[src/rtl/alu_serial_seq.sv]
// -----------------------------------------------------------------------------
// alu_serial_seq
//   Bit-serial ALU sequencer. A WIDTH-bit operand pair is pushed LSB-first
//   through a single 1-bit ALU slice (AND / OR / full-add), one bit per clock.
//   SUB is executed as A + ~B + 1 on the same adder slice.
//
//   Handshakes:
//     request side  : valid_i / ready_o   (accepted only in IDLE)
//     response side : valid_o / ready_i   (result held in DONE until taken)
//
//   Optional build macro:
//     ALU_SERIAL_OVF_EN - when defined, ovf_o reports signed overflow for
//                         ADD/SUB (carry into MSB XOR carry out of MSB).
//                         When undefined, ovf_o is tied to 0 and the overflow
//                         flip-flop does not exist. Ports are identical.
// -----------------------------------------------------------------------------

// -----------------------------------------------------------------------------
// alu_bit_slice
//   One-bit ALU slice. Op encodings: 00 AND, 01 OR, 10 full add.
//   Carry out is only meaningful for the full-add op; it is 0 otherwise.
// -----------------------------------------------------------------------------
module alu_bit_slice (
    input  logic [1:0] i_op,
    input  logic       i_a,
    input  logic       i_b,
    input  logic       i_c,
    output logic       o_r,
    output logic       o_c
);

    // Pure combinational bit operation selected by the slice op code.
    always_comb begin
        // NOTE: every output gets a default before the case so that an
        // unlisted op code cannot leave a path unassigned and infer a latch.
        o_r = 1'b0;
        o_c = 1'b0;
        case (i_op)
            2'b00: o_r = i_a & i_b;
            2'b01: o_r = i_a | i_b;
            2'b10: begin
                o_r = i_a ^ i_b ^ i_c;
                o_c = (i_a & i_b) | (i_a & i_c) | (i_b & i_c);
            end
            default: begin
                o_r = 1'b0;
                o_c = 1'b0;
            end
        endcase
    end

endmodule

// -----------------------------------------------------------------------------
// alu_serial_seq (top)
// -----------------------------------------------------------------------------
module alu_serial_seq #(
    parameter int WIDTH = 32,
    parameter int CNT_W = $clog2(WIDTH)
) (
    input  logic             clk,
    input  logic             rst_n,
    input  logic             valid_i,
    output logic             ready_o,
    input  logic [WIDTH-1:0] a_i,
    input  logic [WIDTH-1:0] b_i,
    input  logic [1:0]       op_i,
    input  logic             abort_i,
    output logic             valid_o,
    input  logic             ready_i,
    output logic [WIDTH-1:0] result_o,
    output logic             carry_o,
    output logic             zero_o,
    output logic             ovf_o
);

    // Request op codes as seen on op_i.
    localparam logic [1:0] OP_AND = 2'b00;
    localparam logic [1:0] OP_OR  = 2'b01;
    localparam logic [1:0] OP_ADD = 2'b10;
    localparam logic [1:0] OP_SUB = 2'b11;

    // Counter value during the cycle that processes the MSB.
    localparam logic [CNT_W-1:0] LAST_CNT = CNT_W'(WIDTH - 1);

    typedef enum logic [1:0] {
        S_IDLE = 2'b00,
        S_RUN  = 2'b01,
        S_DONE = 2'b10
    } state_t;

    // ---------------------------------------------------------------- state
    state_t             r_state;
    state_t             w_state_nxt;

    // ------------------------------------------------------------ datapath
    logic [WIDTH-1:0]   r_a;        // operand A, shifted right each RUN cycle
    logic [WIDTH-1:0]   r_b;        // operand B (or ~B for SUB), shifted right
    logic [WIDTH-1:0]   r_res;      // result assembled MSB-in, shifted right
    logic [1:0]         r_op;       // latched request op
    logic               r_carry;    // carry between consecutive bit positions
    logic [CNT_W-1:0]   r_cnt;      // index of the bit being processed

    // ------------------------------------------------------ output registers
    logic [WIDTH-1:0]   r_result;
    logic               r_carry_out;
    logic               r_zero;

    // ------------------------------------------------------------ wires
    logic               w_accept;     // request handshake in IDLE
    logic               w_step;       // a bit is processed this cycle
    logic               w_last;       // MSB is processed this cycle, no abort
    logic               w_is_arith;   // latched op is ADD or SUB
    logic [1:0]         w_slice_op;   // op code presented to the slice
    logic               w_bit;        // slice result bit
    logic               w_cout;       // slice carry out
    logic [WIDTH-1:0]   w_res_final;  // full result including the MSB bit

    assign w_accept    = (r_state == S_IDLE) && valid_i;
    assign w_step      = (r_state == S_RUN) && !abort_i;
    assign w_last      = w_step && (r_cnt == LAST_CNT);
    assign w_is_arith  = r_op[1];
    // ADD and SUB both run on the slice's full-add op.
    assign w_slice_op  = w_is_arith ? 2'b10 : r_op;
    assign w_res_final = {w_bit, r_res[WIDTH-1:1]};

    alu_bit_slice u_slice (
        .i_op (w_slice_op),
        .i_a  (r_a[0]),
        .i_b  (r_b[0]),
        .i_c  (r_carry),
        .o_r  (w_bit),
        .o_c  (w_cout)
    );

    // State register.
    always_ff @(posedge clk or negedge rst_n) begin
        if (!rst_n) begin
            r_state <= S_IDLE;
        end else begin
            // NOTE: sequential state is written with non-blocking assignments
            // so every register samples pre-edge values regardless of order.
            r_state <= w_state_nxt;
        end
    end

    // Next-state logic; abort in RUN has priority over finishing the MSB.
    always_comb begin
        w_state_nxt = r_state;
        case (r_state)
            S_IDLE: begin
                if (valid_i) begin
                    w_state_nxt = S_RUN;
                end
            end
            S_RUN: begin
                if (abort_i) begin
                    w_state_nxt = S_IDLE;
                end else if (r_cnt == LAST_CNT) begin
                    w_state_nxt = S_DONE;
                end
            end
            S_DONE: begin
                if (ready_i) begin
                    w_state_nxt = S_IDLE;
                end
            end
            default: w_state_nxt = S_IDLE;
        endcase
    end

    // Handshake outputs decode straight from the state register.
    assign ready_o = (r_state == S_IDLE);
    assign valid_o = (r_state == S_DONE);

    // Operand capture on accept, then one LSB-first shift step per RUN cycle.
    always_ff @(posedge clk or negedge rst_n) begin
        if (!rst_n) begin
            // NOTE: the datapath is cleared on reset so that the carry and
            // counter start from known values and never propagate X.
            r_a     <= '0;
            r_b     <= '0;
            r_res   <= '0;
            r_op    <= OP_AND;
            r_carry <= 1'b0;
            r_cnt   <= '0;
        end else if (w_accept) begin
            r_a     <= a_i;
            // SUB is A + ~B + 1: invert B here and preset the carry to 1.
            r_b     <= (op_i == OP_SUB) ? ~b_i : b_i;
            r_op    <= op_i;
            r_carry <= (op_i == OP_SUB);
            r_cnt   <= '0;
        end else if (w_step) begin
            r_a     <= r_a >> 1;
            r_b     <= r_b >> 1;
            r_res   <= w_res_final;
            // Logical ops keep the carry at 0 so the slice sees a clean input.
            r_carry <= w_is_arith ? w_cout : 1'b0;
            r_cnt   <= r_cnt + CNT_W'(1);
        end
    end

    // Result, carry and zero flags update only when an operation completes,
    // so they hold their previous values through IDLE, RUN and aborts.
    always_ff @(posedge clk or negedge rst_n) begin
        if (!rst_n) begin
            r_result    <= '0;
            r_carry_out <= 1'b0;
            r_zero      <= 1'b0;
        end else if (w_last) begin
            r_result    <= w_res_final;
            r_carry_out <= w_is_arith & w_cout;
            r_zero      <= (w_res_final == '0);
        end
    end

    assign result_o = r_result;
    assign carry_o  = r_carry_out;
    assign zero_o   = r_zero;

`ifdef ALU_SERIAL_OVF_EN
    logic r_ovf;

    // During the MSB cycle r_carry still holds the carry into the MSB, so
    // overflow is that value XOR the slice's carry out of the MSB.
    always_ff @(posedge clk or negedge rst_n) begin
        if (!rst_n) begin
            r_ovf <= 1'b0;
        end else if (w_last) begin
            r_ovf <= w_is_arith & (r_carry ^ w_cout);
        end
    end

    assign ovf_o = r_ovf;
`else
    assign ovf_o = 1'b0;
`endif

endmodule

[config.mk]
export PLATFORM = asap7
export DESIGN_NAME = alu_serial_seq
export DESIGN_NICKNAME = d
export VERILOG_FILES = /design/src/rtl/alu_serial_seq.sv
export SDC_FILE = /design/constraint.sdc
export NUM_CORES = 1
export LEC_CHECK = 0
export ABC_AREA = 1
export BUFFER_PORTS_ARGS = -buffer_cell BUFx3_ASAP7_75t_R
export CAP_MARGIN = 5
export CORE_MARGIN = 2
export CORE_UTILIZATION = 45
export CORNER = BC
export CTS_BUF_LIST = BUFx16f_ASAP7_75t_R
export DETAILED_ROUTE_END_ITERATION = 12
export GPL_ROUTABILITY_DRIVEN = 0
export HOLD_SLACK_MARGIN = 5.0
export PLACE_DENSITY = 0.73
export SKIP_CTS_REPAIR_TIMING = 1
export SLEW_MARGIN = 20
export SYNTH_ARGS = -nofsm -noshare
export SYNTH_HDL_FRONTEND = slang
export SYNTH_SLANG_ARGS = --single-unit
export TNS_END_PERCENT = 20
[constraint.sdc]
# times in ps, capacitances in fF
create_clock -name clk -period 270 [get_ports clk]
set_clock_uncertainty 10 [all_clocks]
set_input_delay 54 -clock clk [delete_from_list [all_inputs] [get_ports clk]]
set_output_delay 54 -clock clk [all_outputs]
set_load 1 [all_outputs]
==> impl_metrics.env, run 1 <==
export IMPL_clock_sinks=139
export IMPL_cts_max_level=4
export IMPL_drive_gt1_frac=0.211
export IMPL_synthCells=687
export IMPL_grt_overflow_total=0
export IMPL_reg2reg_depth=7
export IMPL_synth_seq_cells=139
export IMPL_post_place_ws_ps=45.8
export IMPL_die_y_microns=19.1
export IMPL_synth_flop_cell="DFFASRHQNx1"
export IMPL_routed_wl_mm=1.86
export IMPL_fin_crit_sh=0.916
export IMPL_final_cell_mix="DFFASRHQNx1, TIEHIx1, AO21x1, NOR2x1, BUFx3"
export IMPL_initialDrtViolationCount=159
export IMPL_cap_violations=0
export IMPL_worstPathMaxFanout=29
export IMPL_syn_avg_cell_area_sq_um=0.150
export IMPL_setup_tns_ps=0
export IMPL_via_per_inst=6.36
export IMPL_wire_per_inst_microns=1.78
export IMPL_powerDensity_nw_per_um2=22400
export IMPL_cpLargestDelayFamily="buffers and inverters"
export IMPL_worst_path_stages=4
export IMPL_ys_seq_area_frac=0.512
export IMPL_grtUsageTotal=0.0637
export IMPL_async_reset_ff_frac=1.00
export IMPL_post_dp_cell_area_sq_um=120
export IMPL_arrival_ps=183
export IMPL_pin_count=108
export IMPL_ys_types=27
export IMPL_rrSetupSlack_ps=37
export IMPL_vias=6656
export IMPL_fin_hold_ws_ps=6.63
export IMPL_critPathCaptureType="output port"
export IMPL_cp_num_buf_inv=3
export IMPL_clockBufferDepth=2
export IMPL_clk_pin_slew_ps=10
export IMPL_first_pass_iters=4
export IMPL_worst_path_max_delay_cell="DFFASRHQNx1"
export IMPL_fin_crit_ps=247
export IMPL_cts_tree="built"
export IMPL_port_buffers=106
export IMPL_yosysTopAreaCellShare=0.512
export IMPL_grt_pass1_vias=6247
export IMPL_required_ps=206
export IMPL_finalHoldViolations=0
export IMPL_yosys_warnings=1
export IMPL_area_delta_synth_final_pct=23.0
export IMPL_antenna_cells=0
export IMPL_dp_hpwl_mm=1.38
export IMPL_layout_nets=995
export IMPL_grt_pass1_wl_mm=3.08
export IMPL_rsz0062_at_grt="no"
export IMPL_final_antenna_net_count=0
export IMPL_root_buffer="BUFx16f"
export IMPL_worstPathCellList="INVx1 > BUFx3 > NOR2x1 > BUFx3"
export IMPL_final_area_sq_um=127
export IMPL_core_sq_um=223
export IMPL_crit_top_cell="BUFx3"
export IMPL_peakVddDrop_mv=10.0
export IMPL_setup_ws_ps=22.7
export IMPL_netlist_top_cell_by_area="DFFASRHQNx1"
export IMPL_max_stage_delay_ps=43
export IMPL_synthTopCellsByArea="DFFASRHQNx1, AO21x1, NOR2x1"
export IMPL_start_util=0.461
export IMPL_max_freq_mhz=4040
export IMPL_hold_class="in2async"
export IMPL_max_slew_worst_pin_slew_ps=135
export IMPL_finalSetupViolCount=0
export IMPL_numCtsBuffers=17
export IMPL_synthesis_area_sq_um=103
export IMPL_crit_type="reg2out"
export IMPL_clk_insertion_delay_late_ps=48
export IMPL_post_route_util=0.567
export IMPL_std_cell_rows=55
export IMPL_slew_headroom=0.577
export IMPL_dieArea_sq_um=365
export IMPL_drc=0
export IMPL_outcome="complete, no violations"
export IMPL_p_leak_nw=59.9
export IMPL_slew_viol_final=0
export IMPL_critPathLaunchType="flip-flop"
export IMPL_grt_max_degree=83
export IMPL_die_w_microns=19.1
[power by group]
group | internal [mW] | switching (mW)
clock network | 0.598 | 0.364
registers | 0.902 | 0.216
logic | 0.362 | 0.392
[worst paths after layout]
kind / end / start
min reg2reg: r_b[30]$_DFFE_PN0P_ / r_b[30]$_DFFE_PN0P_
max in group asynchronous: r_b[21]$_DFFE_PN0P_ / rst_n
max: valid_o / r_state[0]$_DFFE_PN0P_
max reg2reg: r_b[19]$_DFFE_PN0P_ / r_state[1]$_DFFE_PN0P_
min: result_o[8]$_DFFE_PN0P_ / rst_n
min in group clk: r_a[31]$_DFFE_PN0P_ / a_i[31]
[flip-flops by register name (all words and copies together), names as in the netlist]
name,cells
carry_o,1
r_cnt,5
r_carry,1
r_a,32
r_b,32
r_res,31
zero_o,1
r_state,2
r_op,2
result_o,32
[metal layers]
metal | track usage | routed length [microns] | vias to the layer above
M1 | - | - | 2570
M2 | 0.145 | 720 | 3655
M3 | 0.115 | 838 | 366
M4 | 0.0353 | 223 | 65
M5 | 0.0207 | 80 | 0
M6 | 0 | 0 | 0
M7 | 0 | 0 | -
[final cells by class]
type	instances	area, sq um
inverters	72	3.24
well taps	110	3.21
tie cells	140	6.12
clock inverters	15	1.05
fillers	1168	96.4
clock buffers	17	5.45
multi-input cells	431	43.5
flip-flops and latches	139	52.7
repair buffers	123	11.2
[cells in the mapped netlist, types with 2 or more instances]
cell and instances:
XOR2x2 17, OAI21x1 55, AO221x1 3, NOR2x2 2, AOI22x1 5, NAND2x2 2
OA22x2 5, NOR2x1 117, AOI21x1 19, INVx2 3, AO21x1 138, XNOR2x2 8
AND3x1 5, NAND3x1 2, AND2x2 2, DFFASRHQNx1 139, BUFx6f 3, AO22x1 13
OA21x2 3, BUFx2 40, INVx1 68, NAND2x1 33
[through the flow]
| step | std cells | total power [mW] |
|---|---|---|
| floorplan | 825 | 1.77 |
| global placement | 1015 | 1.87 |
| detailed placement | 1015 | 1.88 |
| CTS | 1047 | 2.84 |
| global route | 1047 | 2.92 |
| finish | 1047 | 2.83 |
[worst register-to-register path: cells and delay by family, from the launching register on]
| kind | cells | stage delay, ps |
|---|---|---|
| and+or+nand+nor | 4 | 63 |
| DFF | 1 | 53 |
| buffers and inverters | 2 | 49 |
| AOI/OAI and AO/OA | 1 | 40 |
[cells by family (layout without fill, tap and decap cells)]
| logic type | Yosys count | count (layout) | synth area share |
|---|---|---|---|
| buffers and inverters | 115 | 227 | 0.0641 |
| AO/OA/AOI/OAI | 242 | 242 | 0.240 |
| other | 2 | 140 | 0.000851 |
| flip-flops | 139 | 139 | 0.512 |
| XOR/XNOR | 25 | 25 | 0.0390 |
| AND/OR/NAND/NOR | 164 | 164 | 0.143 |
(Power assumes the default switching activity.)
==> run 2, diff against run 1 <==
==> constraint.sdc (replaced) <==
# times in ps, capacitances in fF
create_clock -name clk -period 270 [get_ports clk]
set_clock_uncertainty 10 [all_clocks]
set_input_delay 13.5 -clock clk [delete_from_list [all_inputs] [get_ports clk]]
set_output_delay 13.5 -clock clk [all_outputs]
set_load 1 [all_outputs]
==> run 2 against run 1 <==
  * Largest cell class unchanged
  * Global-route usage down 0.089 points
  * Critical endpoint is now r_a[31]$_DFFE_PN0P_
  * Cell count up 16%
  * Design area is 9.8% higher
==> impl_metrics.env, run 2 (synthesis results as in run 1) <==
export IMPL_outcome="complete, no violations"
export IMPL_finalSetupViolCount=0
export IMPL_cts_max_level=4
export IMPL_cap_violations=0
export IMPL_clk_pin_slew_ps=11
export IMPL_cts_tree="built"
export IMPL_critPathLaunchType="flip-flop"
export IMPL_arrival_ps=263
export IMPL_grt_max_degree=54
export IMPL_fin_crit_ps=242
export IMPL_layout_commonest_cell="BUFx2"
export IMPL_grtUsageTotal=0.0628
export IMPL_intPower_mw=1.91
export IMPL_antenna_cells=0
export IMPL_initialDrtViolationCount=221
export IMPL_slew_viol_final=0
export IMPL_p_total_mw=2.90
export IMPL_seqPwrFrac=0.385
export IMPL_die_y_microns=19.1
export IMPL_area_delta_synth_final_pct=35.1
export IMPL_final_cell_mix="BUFx2, DFFASRHQNx1, TIEHIx1, AO21x1"
export IMPL_final_antenna_net_count=0
export IMPL_routed_wl_mm=2.02
export IMPL_layout_nets=1167
export IMPL_final_cell_count_no_fill=1219
export IMPL_port_buffers=106
export IMPL_clk_insertion_delay_late_ps=46
export IMPL_p_comb_frac=0.283
export IMPL_fill_cells=1121
export IMPL_swShare=0.342
export IMPL_critPathCaptureType="flip-flop"
export IMPL_grt_pass1_wl_mm=3.01
export IMPL_p_leak_nw=67.5
export IMPL_slew_headroom=0.494
export IMPL_clockBufferDepth=2
export IMPL_clock_sinks=139
export IMPL_dieArea_sq_um=365
export IMPL_setup_tns_ps=0
export IMPL_first_pass_iters=4
export IMPL_worstPathMaxFanout=25
export IMPL_numCtsBuffers=17
export IMPL_core_sq_um=223
export IMPL_rsz0062_at_grt="no"
export IMPL_hold_class="in2reg"
export IMPL_seq_area_sq_um=52.7
export IMPL_vias=7431
export IMPL_grt_pass1_vias=6035
export IMPL_powerDensity_nw_per_um2=20900
export IMPL_clockPowerShare=0.332
export IMPL_numPlacedInstances=1014
export IMPL_root_buffer="BUFx16f"
export IMPL_fin_crit_sh=0.895
export IMPL_fin_hold_ws_ps=6.06
export IMPL_drive_gt1_frac=0.333
export IMPL_via_per_inst=6.10
export IMPL_required_ps=291
export IMPL_multi_input_area_sq_um=43.5
export IMPL_peakVddDrop_mv=10.1
export IMPL_drc=0
export IMPL_rrSetupSlack_ps=28
export IMPL_dp_hpwl_mm=1.36
export IMPL_max_freq_mhz=4140
export IMPL_grt_overflow_total=0
export IMPL_crit_type="reg2reg"
export IMPL_pin_count=108
export IMPL_start_util=0.461
export IMPL_die_w_microns=19.1
export IMPL_std_cell_rows=55
export IMPL_max_slew_worst_pin_slew_ps=162
export IMPL_wire_per_inst_microns=1.66
export IMPL_finalHoldViolations=0
export IMPL_power_switching_uw=993
-- run 2: layout make-up --
type,instances,share of cell area
timing repair buffer,295,0.170
multi-input combinational,431,0.313
clock inverter,15,0.00766
tap,110,0.0231
inverter,72,0.0233
sequential,139,0.379
tie,140,0.0441
clock buffer,17,0.0392
-- run 2: worst paths after layout --
| check | from | endpoint | depth (start not counted) |
|---|---|---|---|
| min in group asynchronous | rst_n | result_o[10]$_DFFE_PN0P_ | 5 |
| min reg2reg | r_b[30]$_DFFE_PN0P_ | r_b[30]$_DFFE_PN0P_ | 1 |
| max | r_state[1]$_DFFE_PN0P_ | r_a[31]$_DFFE_PN0P_ | 7 |
| min | a_i[24] | r_a[24]$_DFFE_PN0P_ | 5 |
| max reg2reg | r_state[1]$_DFFE_PN0P_ | r_a[31]$_DFFE_PN0P_ | 7 |
| max in group asynchronous | rst_n | r_b[21]$_DFFE_PN0P_ | 5 |
-- run 2: per-layer routing --
| metal | track usage | vias up | wire length, microns |
|---|---|---|---|
| M5 | 0.0191 | 0 | 71 |
| M4 | 0.0341 | 61 | 232 |
| M7 | 0 | - | 0 |
| M6 | 0 | 0 | 0 |
| M1 | - | 2914 | - |
| M2 | 0.144 | 4032 | 749 |
| M3 | 0.114 | 424 | 971 |
-- run 2: power groups by stage --
stage	combinational [mW]	sequential [mW]	clock [mW]
floorplan	0.663	1.10	0
global placement	0.745	1.13	0
detailed placement	0.752	1.13	0
CTS	0.754	1.12	0.970
global route	0.867	1.13	0.993
finish	0.823	1.12	0.964
-- run 2: per-stage QoR --
step	area (sq um)	worst slack, ps	util
2_1_floorplan	109	71.0	-
3_3_place_gp	120	50.2	0.537
3_5_place_dp	120	45.8	0.537
4_1_cts	126	42.2	0.567
5_1_grt	139	19.0	0.623
6_report	139	28.3	0.623
-- run 2: critical path: stages (launching register included) --
cell,delay (ps)
DFFASRHQNx1,53
NAND2x1,25
NOR2x2,20
INVx1,18
NAND2x2,12
INVx2,37
AO22x1,26
BUFx2,14
==> run 3, diff against run 2 <==
- RECOVER_POWER: default -> 25
==> run 3 against run 2 <==
  * Flip-flop and latch count stayed put
  * Setup slack worse by 0.29 ps
  * Fmax is 0.12% lower
  * Utilization is 0.059 points lower
  * Via count is 0.30% lower
  * Combinational power hardly changed
  * Largest cell class unchanged
==> impl_metrics.env, run 3 (synthesis results as in run 1) <==
export IMPL_outcome="complete, no violations"
export IMPL_clk_pin_slew_ps=11
export IMPL_fill_cells=1123
export IMPL_routed_wl_mm=2.02
export IMPL_dieArea_sq_um=365
export IMPL_core_sq_um=223
export IMPL_rsz0062_at_grt="no"
export IMPL_cap_violations=0
export IMPL_die_y_microns=19.1
export IMPL_dp_hpwl_mm=1.36
export IMPL_std_cell_rows=55
export IMPL_max_freq_mhz=4130
export IMPL_slew_viol_final=0
export IMPL_initialDrtViolationCount=216
export IMPL_p_total_mw=2.90
export IMPL_start_util=0.461
export IMPL_cts_max_level=4
export IMPL_setup_ws_ps=28.0
export IMPL_vias=7409
export IMPL_multi_input_area_sq_um=43.5
export IMPL_fin_crit_ps=242
export IMPL_seq_area_sq_um=52.7
export IMPL_root_buffer="BUFx16f"
export IMPL_p_leak_nw=67.4
export IMPL_area_delta_synth_final_pct=35.0
export IMPL_finalHoldViolations=0
export IMPL_clock_sinks=139
export IMPL_grt_max_degree=54
export IMPL_wire_per_inst_microns=1.66
export IMPL_drc=0
export IMPL_first_pass_iters=4
export IMPL_setup_tns_ps=0
export IMPL_pin_count=108
export IMPL_clk_insertion_delay_late_ps=47
export IMPL_crit_type="reg2reg"
export IMPL_die_w_microns=19.1
export IMPL_drive_gt1_frac=0.333
export IMPL_worstPathMaxFanout=25
export IMPL_layout_commonest_cell="BUFx2"
export IMPL_slew_headroom=0.500
export IMPL_critPathLaunchType="flip-flop"
export IMPL_peakVddDrop_mv=10.1
export IMPL_max_slew_worst_pin_slew_ps=160
export IMPL_cts_tree="built"
export IMPL_finalSetupViolCount=0
export IMPL_final_cell_mix="BUFx2, DFFASRHQNx1, TIEHIx1, AO21x1, NOR2x1"
export IMPL_grt_overflow_total=0
export IMPL_via_per_inst=6.08
export IMPL_grt_pass1_vias=6035
export IMPL_numCtsBuffers=17
export IMPL_arrival_ps=263
export IMPL_fin_crit_sh=0.896
export IMPL_critPathCaptureType="flip-flop"
export IMPL_grt_pass1_wl_mm=3.01
export IMPL_port_buffers=106
export IMPL_final_antenna_net_count=0
export IMPL_grtUsageTotal=0.0628
export IMPL_hold_class="in2reg"
export IMPL_antenna_cells=0
export IMPL_powerDensity_nw_per_um2=20900
export IMPL_clockBufferDepth=2
export IMPL_required_ps=291
export IMPL_post_place_ws_ps=45.8
export IMPL_layout_nets=1167
==> run 3: cell count changes in the layout (fill, tap and decap cells not counted) <==
cell	before	now
BUFx6f	6	5
BUFx3	116	112
BUFx2	173	178
==> run 3: area by class of cell <==
class | instances | share of cell area
clock buffers | 17 | 0.0393
clock inverters | 15 | 0.00767
inverters | 72 | 0.0233
multi-input cells | 431 | 0.314
flip-flops and latches | 139 | 0.380
well taps | 110 | 0.0231
tie cells | 140 | 0.0441
repair buffers | 295 | 0.169
==> run 3: critical path: stages, from the launching register on <==
cell and delay, ps:
DFFASRHQNx1 53, NAND2x1 25, NOR2x2 20, INVx1 18, NAND2x2 12, INVx2 37, AO22x1 26, BUFx2 14
==> run 3: path summary, 6_finish.rpt <==
kind / start / to / slack (ps) / cells past startpoint
worst min register to register: r_b[30]$_DFFE_PN0P_ / r_b[30]$_DFFE_PN0P_ / 30 / 1
min in group asynchronous: rst_n / result_o[10]$_DFFE_PN0P_ / 19 / 5
worst min-delay path: a_i[24] / r_a[24]$_DFFE_PN0P_ / 6 / 5
worst max-delay path: r_state[1]$_DFFE_PN0P_ / r_a[31]$_DFFE_PN0P_ / 28 / 7
max in group asynchronous: rst_n / r_b[21]$_DFFE_PN0P_ / 171 / 5
worst max register to register: r_state[1]$_DFFE_PN0P_ / r_a[31]$_DFFE_PN0P_ / 28 / 7
==> run 3: metrics by stage <==
stage,utilization,area [sq um],hold slack (ps),std cells
6_report,0.623,139,5.76,1219
5_1_grt,0.623,139,6.01,1219
4_1_cts,0.567,126,-33.3,1046
3_5_place_dp,0.537,120,18.1,1014
3_3_place_gp,0.537,120,18.0,1014
2_1_floorplan,-,109,-13.4,825
==> run 3: power breakdown <==
group | internal (mW) | switching [mW] | leakage (nW) | total (mW)
logic | 0.410 | 0.411 | 45.9 | 0.822
clock network | 0.598 | 0.365 | 6.25 | 0.963
registers | 0.902 | 0.216 | 15.2 | 1.12
==> run 3: routing by layer <==
metal,up-vias,routed length [microns],track usage
M5,0,73,0.0191
M3,434,968,0.114
M7,-,0,0
M1,2914,-,-
M6,0,0,0
M2,3999,735,0.144
M4,62,243,0.0341
